## config.mk

```make
export PLATFORM = ihp-sg13g2
export DESIGN_NAME = dso100fb_pixout
export DESIGN_NICKNAME = d
export VERILOG_FILES = /design/src/rtl/dso100fb_pkg.sv /design/src/rtl/dso100fb_rgb565_expand.sv /design/src/rtl/dso100fb_pixout.sv
export SDC_FILE = /design/constraint.sdc
export NUM_CORES = 1
export LEC_CHECK = 0
export ABC_AREA = 1
export BUFFER_PORTS_ARGS = -buffer_cell sg13g2_buf_2
export CAP_MARGIN = 10
export CORE_MARGIN = 20
export CORE_UTILIZATION = 47
export DETAILED_ROUTE_END_ITERATION = 16
export PLACE_DENSITY = 0.81
export SLEW_MARGIN = 25
export SYNTH_ARGS = -nofsm -noshare
export SYNTH_HDL_FRONTEND = slang
export SYNTH_HIERARCHICAL = 1
export SYNTH_SLANG_ARGS = --single-unit
```

## constraint.sdc

```tcl
create_clock -name VIDCLK -period 1.4 [get_ports VIDCLK]
set_input_delay 0.07 -clock VIDCLK [delete_from_list [all_inputs] [get_ports VIDCLK]]
set_output_delay 0.07 -clock VIDCLK [all_outputs]
set_load 0.05 [all_outputs]
```

## src/rtl/dso100fb_pkg.sv

```systemverilog
// Shared RGB565 field layout, default transparency key and the 565->888 expansion.
package dso100fb_pkg;
  localparam int R_MSB = 15;
  localparam int R_LSB = 11;
  localparam int G_MSB = 10;
  localparam int G_LSB = 5;
  localparam int B_MSB = 4;
  localparam int B_LSB = 0;

  localparam logic [15:0] OVERLAY_KEY_DEFAULT = 16'hF81F;

  // Replicate the top bits into the new LSBs so full-scale stays full-scale.
  function automatic logic [23:0] expand_565_888(input logic [15:0] p);
    logic [4:0] r;
    logic [5:0] g;
    logic [4:0] b;
    r = p[R_MSB:R_LSB];
    g = p[G_MSB:G_LSB];
    b = p[B_MSB:B_LSB];
    return {r, r[4:2], g, g[5:4], b, b[4:2]};
  endfunction
endpackage

```

## src/rtl/dso100fb_rgb565_expand.sv

```systemverilog
// Combinational RGB565 to RGB888 expansion.
module dso100fb_rgb565_expand
  import dso100fb_pkg::*;
(
  input  logic [15:0] pix,
  output logic [23:0] rgb
);
  assign rgb = expand_565_888(pix);
endmodule

```

## src/rtl/dso100fb_pixout.sv

```systemverilog
// Pixel output stage: unpacks FIFO words, applies overlay, registers RGB888 to the panel.
module dso100fb_pixout
  import dso100fb_pkg::*;
#(
  parameter logic [15:0] OVERLAY_KEY = OVERLAY_KEY_DEFAULT,
  parameter logic [23:0] BLANK_COLOR = 24'h000000
) (
  input  logic        VIDCLK,
  input  logic        VID_RST,
  input  logic        VIDEO_FETCH,
  input  logic        READ_RESET,
  input  logic        OVERLAY_EN,
  input  logic [15:0] OVERLAY_DATA,
  input  logic [31:0] FIFO_DATA,
  input  logic        FIFO_EMPTY,
  output logic        FIFO_RD,
  output logic [7:0]  VID_R,
  output logic [7:0]  VID_G,
  output logic [7:0]  VID_B,
  output logic        UNDERFLOW,
  output logic [15:0] UNDERFLOW_COUNT
);
  logic        phase;
  logic        slot;
  logic        starve;
  logic        ovl_hit;
  logic [15:0] src565;
  logic [15:0] mux565;
  logic [23:0] exp888;
  logic [23:0] pix888;

  assign slot    = VIDEO_FETCH & ~READ_RESET;
  assign starve  = slot & FIFO_EMPTY;
  assign FIFO_RD = VIDEO_FETCH & phase & ~FIFO_EMPTY & ~READ_RESET & ~VID_RST;

  assign src565  = phase ? FIFO_DATA[31:16] : FIFO_DATA[15:0];
  assign ovl_hit = OVERLAY_EN & (OVERLAY_DATA != OVERLAY_KEY);
  assign mux565  = ovl_hit ? OVERLAY_DATA : src565;

  dso100fb_rgb565_expand u_expand (
    .pix (mux565),
    .rgb (exp888)
  );

  // Overlay still wins over a starved pixel; only the FIFO source is blanked.
  assign pix888 = (FIFO_EMPTY && !ovl_hit) ? BLANK_COLOR : exp888;

  always_ff @(posedge VIDCLK or posedge VID_RST) begin
    if (VID_RST) begin
      phase           <= 1'b0;
      VID_R           <= '0;
      VID_G           <= '0;
      VID_B           <= '0;
      UNDERFLOW       <= 1'b0;
      UNDERFLOW_COUNT <= '0;
    end else begin
      if (READ_RESET)       phase <= 1'b0;
      else if (VIDEO_FETCH) phase <= ~phase;

      {VID_R, VID_G, VID_B} <= slot ? pix888 : 24'h0;
      UNDERFLOW <= starve;
      if (starve && UNDERFLOW_COUNT != 16'hFFFF)
        UNDERFLOW_COUNT <= UNDERFLOW_COUNT + 16'd1;
    end
  end
endmodule

```

# Yosys cells after proc, flatten, opt, wreduce, memory -nomap -nowiden
# Index checks and enable logic that the tools add are counted.
# totals
in_bits	54
reg_bits	42
out_inout_bits	42
wordCells	30
# op_classes
add_sub_neg	1
bitwise	11
eq_ne	2
reduce_logical	4
n_mux	6
# op_table
op	count
24-bit two-way mux	2
16-bit two-way mux	2
16-bit inequality test, second input constant	2
16-bit by 1-bit adder with 16-bit output, second input constant	1
1-bit AND	7
1-bit inverter	4
1-bit logical AND	2
1-bit two-way mux	2
2-bit nonzero test	1
1-bit zero test	1

# Depth between registers and ports, before layout
# Gate-level depths: netlist of the first run.
# logic_depth
depth_word	6
mapped_depth	11

# Modules after synthesis
# The synthesis of the first run kept the hierarchy.
# modules_own_cells
module	area_each_um2	n_inst	cells_per_inst
dso100fb_pixout	4147.7	1	284
dso100fb_rgb565_expand	174.2	1	24

# Least setup slack after synthesis of the first run
# No wires, ideal clock.
# synth_timing
path_type	register to register
from	register UNDERFLOW_COUNT[1]
to	register UNDERFLOW_COUNT[10]
required_ns	1.280
setup_ns	0.120
stages_incl_launch_ff	12
arrival_time_ns	1.459
path_slack_ns	-0.179
synth_period_minus_slack_ns	1.579
path_cell_list	dfrbpq_1 -> nand2_2 -> nor3_2 -> nand3_1 -> nor3_2 -> nand3_1 -> nor3_2 -> nand3_1 -> nand2_2 -> buf_8 -> nand2_2 -> nand2_2
# synth_via
elab_chain_len	2
elab_cells_between_ends	3
# synth_lines
item	line_no	rtl
from (decl)	dso100fb_pixout.sv:21	output logic [15:0] UNDERFLOW_COUNT
from (signal assigned)	dso100fb_pixout.sv:63	UNDERFLOW_COUNT <= UNDERFLOW_COUNT + 16'd1;
branches (longest 2 deep; another with 16-bit by 1-bit adder with 16-bit output)	-	
# Parallel ways; which one is timed is not known.
# A chain may end at the register's enable or synchronous reset.

# Worst setup path after layout of the first run
# layout_timing
from	register UNDERFLOW_COUNT[0]
to	register UNDERFLOW_COUNT[7]
# The elaborated chain is that of the path after synthesis.

==> results of run 1 <==
[power breakdown]
group	switching, mW	internal (mW)
Combinational	0.345	0.201
Clock	0.268	0.249
Sequential	0.0250	1.73
[sequential cells by signal, summed over array words and instances, names as in the netlist]
signal and cells:
VID_G 8, UNDERFLOW_COUNT 16, VID_R 8, UNDERFLOW 1, VID_B 8, phase 1
[cell families (layout without fill, tap and decap cells)]
family	Yosys count	after routing
flip-flops	42	42
XOR/XNOR	11	11
AO/OA/AOI/OAI	37	37
buffers and inverters	90	213
AND/OR/NAND/NOR	128	128
[placed cells by master (no fill, tap or decap)]
cell            n
dfrbpq_1       38
dlygate4sd3_1   1
a21o_1          1
o21ai_1        16
nand2_1         7
a22oi_1         1
nor2_1         23
inv_2           1
nand3_1        16
dfrbpq_2        4
buf_8           2
xnor2_1         9
nor3_2          6
nor2b_1         1
nand2b_1       15
nor3_1         26
buf_4          10
buf_2          99
inv_1          58
nand2_2        25
nand3b_1        1
buf_1          42
a21oi_1        19
xor2_1          2
nor4_1          5
nand4_1         3
[worst min-delay path, stage by stage]
cell	delay, ps
buf_2	70
nor2_1	60
nor3_1	40
[through the flow]
step	power, mW	instance area (µm²)	utilization [%]	setup WS (ps)
floorplan	2.130	4329	-	-68.56
global placement	2.294	5256	60.66	92.92
detailed placement	2.306	5256	60.66	14.23
CTS	2.824	5443	62.81	-2.339
global route	2.930	5514	63.63	-83.50
finish	2.814	5514	63.63	23.97
[layout make-up]
cell class	instances	area share, %
Sequential cell	42	37.45
Clock buffer	9	2.369
Timing Repair Buffer	145	23.23
Inverter	53	5.265
Clock inverter	6	0.5923
Multi-Input combinational cell	176	31.10
[routing by layer]
layer / up-vias / track usage, %
Metal1: 1229 / -
Metal4: 0 / 0
Metal3: 53 / 12.71
Metal2: 972 / 16.69
Metal5: - / 0
[how the worst max path moves through the flow]
stage | start | end | depth (start not counted)
floorplan | UNDERFLOW_COUNT[1] | UNDERFLOW_COUNT[10] | 11
global placement | UNDERFLOW_COUNT[1] | UNDERFLOW_COUNT[6] | 11
detailed placement | UNDERFLOW_COUNT[1] | UNDERFLOW_COUNT[8] | 11
CTS | UNDERFLOW_COUNT[1] | UNDERFLOW_COUNT[0] | 12
global route | UNDERFLOW_COUNT[0] | UNDERFLOW_COUNT[5] | 12
finish | UNDERFLOW_COUNT[0] | UNDERFLOW_COUNT[7] | 11
[timing repair]
action | 4_1_cts | 5_1_grt
setup buffers | 1 | 4
hold buffers | 1 | 0
cloned | 0 | 0
pin swaps | 1 | 1
endpoints found under the hold margin | 1 | 0
setup endpoints to repair | 1 | 14
gates resized for setup | 0 | 7
==> results.json, run 1 <==
{
  "seq_area_um2": 2065,
  "root_buffer": "buf_4",
  "metal2_length_um": 4875,
  "post-place-cells": 410,
  "synth_area_leader_cell": "dfrbpq_1",
  "holdWs_ps": 41.18,
  "hold_path_depth": 3,
  "rsz0062_at_grt": "true",
  "die_width_um": 135.9,
  "crit_buf_inv": 2,
  "route.metal3.wl_um": 4502,
  "leakage_nw": 227.3,
  "place_hpwl_um": 7824,
  "rows": 24,
  "synth-compound-area-share_pct": 7.892,
  "synth_flop_cell": "dfrbpq_1",
  "run_status": "complete, no violations",
  "start_util_pct": 49.87,
  "hold_viol_final": 0,
  "cts_max_path_buffers": 2,
  "maxSlewHeadroom_pct": 88.14,
  "dr_wl_metal4_um": 233,
  "power.density_nw_per_um2": 510.3,
  "grt_pass1_wl_um": 14420,
  "ys_warn_count": 4,
  "grt_max_degree": 9,
  "antenna_found_initial": 0,
  "fp.dieH_um": 135.9,
  "ir_drop_v": 0.005014,
  "num-fill-cells": 467,
  "place.gp.congestion": 0.6195,
  "worst_pin_slew_ps": 297.5,
  "synth_fp_nets": 362,
  "synth_mux_area_share_pct": 0,
  "area_growth_pct": 27.58,
  "post-route-min-period_ps": 1376,
  "setup_viol_count_final": 0,
  "dr_total_vias": 2254,
  "grt_pass1_vias": 2258,
  "fmax_ghz": 0.7267,
  "cts_buffers": 9,
  "grt_usage_pct": 7.242,
  "final_nets": 481,
  "ys_ff_latch": 42,
  "clkLatencyLatePin_ps": 230,
  "instances_no_fill": 431,
  "r2r_start": "UNDERFLOW_COUNT[0]",
  "drc": 0,
  "routed_wirelength_um": 9611,
  "cts.sinks": 42,
  "cpLargestDelayFamily": "simple AND/OR/NAND/NOR gates",
  "diodes": 0,
  "numPortBuffers": 95,
  "min_period_over_period_pct": 98.29,
  "crit_type": "reg2reg",
  "vias_per_cell": 5.230,
  "clock_skew_ps": 4.219,
  "dieArea_um2": 18470,
  "post_drt_wl_per_cell_um": 22.30,
  "synth_top_area_share_pct": 47.61,
  "drv_slew": 0,
  "worst_setup_path_start_kind": "flop",
  "seq_area_frac_synth_pct": 47.61,
  "synth_area_leaders": "dfrbpq_1 48%, inv_1 6.5%, nor3_1 6.1%",
  "top_layer": "Metal4",
  "drtPass1Iterations": 4,
  "cpPeakStageDelay_ps": 200,
  "crit_fanout": 7,
  "ios": 96,
  "synthDistinctLibCells": 23,
  "synth_common_cells": "52 x inv_1, 42 x dfrbpq_1, 35 x buf_1, 29 x nor3_1, 23 x nor2_1",
  "coreArea_um2": 8666,
  "drive_gt1_share_pct": 34.11,
  "drv_fanout": 0,
  "r2r_cells": 11,
  "synth_comb_area_leader": "simple AND/OR/NAND/NOR gates",
  "r2r_end": "UNDERFLOW_COUNT[7]",
  "slowest_stage": "dfrbpq_2",
  "htree_levels": 3,
  "avgSynthCellArea_um2": 14.03,
  "min-delay-path-class": "in2reg",
  "cp.arrival_ps": 1490,
  "drtAntennaViolNets": 0,
  "hp-start": "VIDEO_FETCH",
  "drtIter0Drc": 102,
  "gr-total-overflow": 0,
  "cp_common_cell": "nand3_1",
  "end_kind": "flop",
  "taps": 0,
  "setup_tns_ps": 0,
  "synth_area_um2": 4322,
  "maxCapViolations": 0,
  "multiInputGateArea_um2": 1715,
  "clk_pin_slew_ps": 50,
  "cts_tree": "built",
  "cp_data_required_time_ps": 1510,
  "postSynthCellCount": 308,
  "yosysMostFrequentCell": "inv_1",
  "cp_cell_sequence": "nand2_2 -> nor3_2 -> nand3_1 -> nor3_2 -> nand3_1 -> nor3_2 -> nand3_1 -> buf_4 -> buf_2 -> nand3_1 -> nand2_2",
  "worstHoldEndpoint": "phase",
  "r2r_setup_slack_ps": 20,
  "synth_simple_gate_area_share_pct": 27.33,
  "synth_xor_area_share_pct": 3.694
}
No activity file was read; power rests on OpenSTA's default activity.
==> run 2: changes to the inputs <==
--- a/config.mk
+++ b/config.mk
@@ -6,7 +6,7 @@
 export NUM_CORES = 1
 export LEC_CHECK = 0
 export ABC_AREA = 1
-export BUFFER_PORTS_ARGS = -buffer_cell sg13g2_buf_2
+export BUFFER_PORTS_ARGS = -buffer_cell sg13g2_buf_1
 export CAP_MARGIN = 10
 export CORE_MARGIN = 20
 export CORE_UTILIZATION = 47
==> run 2 against run 1 <==
Net effect: the flow now finishes with violations (setup timing); setup slack got worse by 91 ps; cell area barely moved; clock power rose by 2%; die area did not move; sequential power barely moved; hold slack improved by 13 ps; sequential share of layout area barely moved; global-route usage rose by 0.20 points; critical path type unchanged; largest cell class unchanged; highest routed layer unchanged.
==> results.json, run 2 (synthesis gave the netlist of run 1 again) <==
{
  "startpoint": "UNDERFLOW_COUNT[2]",
  "htree_levels": 3,
  "drive_gt1_share_pct": 13.08,
  "gr-total-overflow": 0,
  "drtIter0Drc": 174,
  "cp_cell_sequence": "inv_2 -> nor3_2 -> buf_1 -> buf_1 -> buf_1 -> buf_1 -> buf_1 -> buf_1 -> buf_1 -> buf_1 -> buf_1 -> buf_1 -> xnor2_1 -> nand3_1 -> nand2_2",
  "top_layer": "Metal4",
  "clkLatencyLatePin_ps": 230,
  "cpPeakStageDelay_ps": 210,
  "post_drt_wl_per_cell_um": 22.45,
  "die_width_um": 135.9,
  "fp.dieH_um": 135.9,
  "min_period_over_period_pct": 104.8,
  "crit_fanout": 3,
  "dr_total_vias": 2337,
  "maxCapViolations": 0,
  "r2r_start": "UNDERFLOW_COUNT[2]",
  "setup_tns_ps": -234.7,
  "start_util_pct": 49.87,
  "violations": "setup timing",
  "dr_wl_metal4_um": 304,
  "cts_max_path_buffers": 2,
  "rsz0062_at_grt": "true",
  "drv_slew": 0,
  "antenna_found_initial": 0,
  "dieArea_um2": 18470,
  "worst_pin_slew_ps": 286.4,
  "fmax_ghz": 0.6816,
  "cpLargestDelayFamily": "buffers and inverters",
  "place_hpwl_um": 7781,
  "area_growth_pct": 27.62,
  "crit_type": "reg2reg",
  "final_common_cell": "buf_1",
  "metal2_length_um": 5446,
  "coreArea_um2": 8666,
  "routed_wirelength_um": 10130,
  "stdcell_area_um2": 5516,
  "hold_path_depth": 3,
  "placed_area_um2": 5004,
  "drtAntennaViolNets": 0,
  "cp_data_required_time_ps": 1510,
  "post-place-cells": 403,
  "final_nets": 501,
  "power.density_nw_per_um2": 511.7,
  "largest_reg_flops": 16,
  "route.metal3.wl_um": 4376,
  "drc": 0,
  "min-delay-path-class": "in2reg",
  "r2r_cells": 15,
  "drv_fanout": 0,
  "dp_slack_ps": -40.31,
  "leakage_nw": 221.9,
  "worstHoldEndpoint": "phase",
  "run_status": "finished, violations left",
  "ir_drop_v": 0.005325,
  "finalWorstSetupSlack_ps": -67.16,
  "place.gp.congestion": 0.6191,
  "root_buffer": "buf_4",
  "ios": 96,
  "setup_viol_count_final": 13,
  "grt_usage_pct": 7.439,
  "rows": 24,
  "grt_max_degree": 9,
  "vias_per_cell": 5.182,
  "taps": 0,
  "diodes": 0,
  "slowest_stage": "dfrbpq_2",
  "grt_pass1_wl_um": 14850,
  "cts_tree": "built",
  "cts.sinks": 42,
  "largest_register": "UNDERFLOW_COUNT",
  "drtPass1Iterations": 4,
  "r2r_setup_slack_ps": -70,
  "instances_no_fill": 451,
  "cp.arrival_ps": 1570,
  "maxSlewHeadroom_pct": 88.58,
  "cp_common_cell": "buf_1",
  "hold_viol_final": 0,
  "cts_buffers": 9,
  "clk_pin_slew_ps": 50,
  "worst_setup_path_start_kind": "flop",
  "end_kind": "flop",
  "num-fill-cells": 467,
  "grt_pass1_vias": 2289,
  "clock_skew_ps": 5.486,
  "fin_util_pct": 63.65,
  "numPortBuffers": 95,
  "r2r_end": "UNDERFLOW_COUNT[4]",
  "crit_buf_inv": 11,
  "final_cell_mix": "155 x buf_1, 56 x inv_1, 38 x dfrbpq_1",
  "hp-start": "VIDEO_FETCH",
  "post-route-min-period_ps": 1467
}
==> run 2: cell types whose count changed in the layout (fill, tap and decap cells not counted) <==
cell | previous run | this run
a21oi_2 | 0 | 2
nor2_1 | 23 | 22
buf_1 | 42 | 155
a21oi_1 | 19 | 17
inv_1 | 58 | 56
nor2_2 | 0 | 1
inv_4 | 0 | 2
buf_2 | 99 | 6
==> run 2: worst max-delay path by stage <==
stage | endpoint | cells after the start | slack [ps]
global placement | UNDERFLOW_COUNT[0] | 11 | 40
floorplan | UNDERFLOW_COUNT[10] | 11 | -70
finish | UNDERFLOW_COUNT[4] | 15 | -70
detailed placement | UNDERFLOW_COUNT[11] | 11 | -40
global route | UNDERFLOW_COUNT[4] | 15 | -160
CTS | UNDERFLOW_COUNT[11] | 11 | 10
==> run 2: layout make-up <==
| type | count | area, µm² | share of cell area (%) |
|---|---|---|---|
| flip-flops and latches | 42 | 2065 | 37.43 |
| clock buffers | 9 | 130.6 | 2.368 |
| multi-input cells | 176 | 1729 | 31.35 |
| clock inverters | 6 | 32.66 | 0.5921 |
| inverters | 53 | 301.2 | 5.461 |
| repair buffers | 165 | 1257 | 22.80 |
==> run 2: what timing repair did <==
| item | CTS | global route |
|---|---|---|
| setup endpoints to repair | 12 | 16 |
| hold buffers | 1 | 0 |
| pin swaps | 4 | 9 |
| gates resized for setup | 4 | 15 |
| setup buffers | 20 | 13 |
| endpoints found under the hold margin | 1 | 0 |
==> run 2: power by group <==
group          internal [mW]  switching, mW
combinational          0.184          0.352
sequential              1.73         0.0342
clock                  0.249          0.277
==> run 2: metrics by stage <==
| stage | hold slack, ps | total power [mW] |
|---|---|---|
| 2_1_floorplan | 128.2 | 2.130 |
| 6_report | 54.47 | 2.822 |
| 3_3_place_gp | 207.7 | 2.238 |
| 5_1_grt | 57.28 | 2.939 |
| 4_1_cts | 48.63 | 2.804 |
| 3_5_place_dp | 217.8 | 2.251 |
==> run 2: worst reg2reg max path: stages (launching register included) <==
cell	delay (ps)
dfrbpq_2	210
inv_2	30
nor3_2	100
buf_1	100
buf_1	80
buf_1	70
buf_1	70
buf_1	80
buf_1	70
buf_1	60
buf_1	60
buf_1	60
buf_1	70
xnor2_1	100
nand3_1	130
nand2_2	60
==> run 2: layer usage <==
metal / vias up / GRT usage, %
Metal5: - / 0
Metal4: 0 / 0
Metal1: 1267 / -
Metal2: 1011 / 19.31
Metal3: 59 / 11.41
==> run 3: changes to the inputs <==
--- a/config.mk
+++ b/config.mk
@@ -11,6 +11,7 @@
 export CORE_MARGIN = 20
 export CORE_UTILIZATION = 47
 export DETAILED_ROUTE_END_ITERATION = 16
+export MAX_ROUTING_LAYER = Metal4
 export PLACE_DENSITY = 0.81
 export SLEW_MARGIN = 25
 export SYNTH_ARGS = -nofsm -noshare
==> run 3 against run 2 <==
Net effect: the flow still finishes with violations (setup timing); clock-buffer cell count unchanged; critical path type unchanged; cell area is the same; largest cell class unchanged; non-clock buffer count stayed put; largest power group unchanged; final cell count unchanged; first-iteration DRC count decreased by 9.8%; core utilization is the same; sequential cell count did not move; hold slack better by 0.77 ps; sequential power about the same; clock skew rose by 0.86 ps.
==> results.json, run 3 (synthesis gave the netlist of run 1 again) <==
{
  "run_status": "finished, violations left",
  "violations": "setup timing",
  "num-fill-cells": 467,
  "grt_util_metal4_pct": 0,
  "rows": 24,
  "area_growth_pct": 27.62,
  "gr-total-overflow": 0,
  "dieArea_um2": 18470,
  "slowest_stage": "dfrbpq_2",
  "power.density_nw_per_um2": 511.6,
  "placed_area_um2": 5004,
  "stdcell_area_um2": 5516,
  "worst_setup_path_start_kind": "flop",
  "cts_max_path_buffers": 2,
  "drtAntennaViolNets": 0,
  "hold_viol_final": 0,
  "grt_usage_pct": 10.35,
  "place.gp.congestion": 0.7790,
  "final_common_cell": "buf_1",
  "r2r_start": "UNDERFLOW_COUNT[2]",
  "drc": 0,
  "clkLatencyLatePin_ps": 230,
  "hp-start": "VIDEO_FETCH",
  "holdWs_ps": 55.24,
  "vias_per_cell": 5.160,
  "r2r_cells": 15,
  "dr_total_vias": 2327,
  "place_hpwl_um": 7781,
  "min_period_over_period_pct": 105.1,
  "end_kind": "flop",
  "setup_tns_ps": -324.8,
  "diodes": 0,
  "grt.metal3_usage_pct": 11.41,
  "p_comb_share_pct": 19.0,
  "cp_data_required_time_ps": 1510,
  "drive_gt1_share_pct": 13.08,
  "intPower_mw": 2.159,
  "taps": 0,
  "p_seq_share_pct": 62.4,
  "crit_buf_inv": 11,
  "maxCapViolations": 0,
  "largest_register": "UNDERFLOW_COUNT",
  "cp_common_cell": "buf_1",
  "root_buffer": "buf_4",
  "rsz0062_at_grt": "true",
  "die_width_um": 135.9,
  "grt_use_metal2_pct": 19.28,
  "leakage_nw": 221.9,
  "coreArea_um2": 8666,
  "crit_type": "reg2reg",
  "cp_cell_sequence": "inv_2 -> nor3_2 -> buf_1 -> buf_1 -> buf_1 -> buf_1 -> buf_1 -> buf_1 -> buf_1 -> buf_1 -> buf_1 -> buf_1 -> xnor2_1 -> nand3_1 -> nand2_2",
  "p_sw_share_pct": 23.46,
  "drtIter0Drc": 157,
  "finalWorstSetupSlack_ps": -72.02,
  "post_drt_wl_per_cell_um": 22.47,
  "crit_path_end": "UNDERFLOW_COUNT[4]",
  "htree_levels": 3,
  "r2r_end": "UNDERFLOW_COUNT[4]",
  "fin_util_pct": 63.65,
  "largest_reg_flops": 16,
  "start_util_pct": 49.87,
  "fp.dieH_um": 135.9,
  "ios": 96,
  "grt.busiest_layer": "Metal2",
  "min-delay-path-class": "in2reg",
  "final_nets": 501,
  "drv_slew": 0,
  "seq_area_um2": 2065,
  "p_clk_share_pct": 18.6,
  "drtPass1Iterations": 4,
  "routed_wirelength_um": 10130,
  "grt_max_degree": 9,
  "setup_viol_count_final": 13,
  "maxSlewHeadroom_pct": 88.43,
  "worst_pin_slew_ps": 290.2,
  "cts_tree": "built",
  "grt_pass1_wl_um": 14870,
  "antenna_found_initial": 0,
  "cp.arrival_ps": 1580,
  "clk_pin_slew_ps": 50,
  "r2r_setup_slack_ps": -70,
  "cpLargestDelayFamily": "buffers and inverters",
  "crit_fanout": 3,
  "ir_drop_v": 0.005350,
  "cts_buffers": 9,
  "cpPeakStageDelay_ps": 210,
  "cts.sinks": 42,
  "clock_skew_ps": 6.347,
  "startpoint": "UNDERFLOW_COUNT[2]",
  "numPortBuffers": 95,
  "crit_cells": 15,
  "final_cell_mix": "155 x buf_1, 56 x inv_1, 38 x dfrbpq_1",
  "multiInputGateArea_um2": 1729,
  "p_sw_uw": 662.1,
  "grt_pass1_vias": 2302,
  "post-route-min-period_ps": 1472,
  "fmax_ghz": 0.6793,
  "drv_fanout": 0
}
[run 3: cell counts in the layout (fill, tap and decap cells not counted)]
Identical to the previous run, type by type.
[run 3: final cells by class]
class | instances | share of cell area, %
Clock buffer | 9 | 2.368
Clock inverter | 6 | 0.5921
Inverter | 53 | 5.461
Multi-Input combinational cell | 176 | 31.35
Sequential cell | 42 | 37.43
Timing Repair Buffer | 165 | 22.80
[run 3: worst min-delay path by stage]
| stage | end | slack, ps | cells past startpoint |
|---|---|---|---|
| after global placement | phase | 210 | 2 |
| after CTS | phase | 50 | 3 |
| after global routing | phase | 60 | 3 |
| final | phase | 60 | 3 |
| after floorplan | phase | 130 | 1 |
| after detailed placement | phase | 220 | 2 |
[run 3: routing by layer]
metal	up-vias	wire (µm)
Metal1	1266	-
Metal2	1003	5508
Metal3	58	4362
Metal4	0	262
Metal5	-	0
[run 3: stage by stage]
step | setup WS, ps | cells | power [mW]
final | -72.02 | 451 | 2.822
after global routing | -155.8 | 451 | 2.938
after CTS | 11.28 | 439 | 2.804
after detailed placement | -40.31 | 403 | 2.251
after global placement | 41.93 | 403 | 2.238
after floorplan | -68.56 | 308 | 2.130
[run 3: tightest hold or removal path: cells and delay by family]
family | cells | cell delay [ps]
and+or+nand+nor | 2 | 110
buffers and inverters | 1 | 70
[run 3: timing repair]
action | CTS | global route
pin swaps | 4 | 9
setup endpoints to repair | 12 | 16
setup buffers | 20 | 13
resized for setup | 4 | 15
endpoints found under the hold margin | 1 | 0
hold buffers | 1 | 0
[run 3: power groups by stage]
stage	sequential (mW)	combinational (mW)	clock, mW
after floorplan	1.92	0.212	0
after global placement	1.79	0.447	0
after detailed placement	1.80	0.455	0
after CTS	1.76	0.508	0.537
after global routing	1.76	0.583	0.591
final	1.76	0.537	0.524
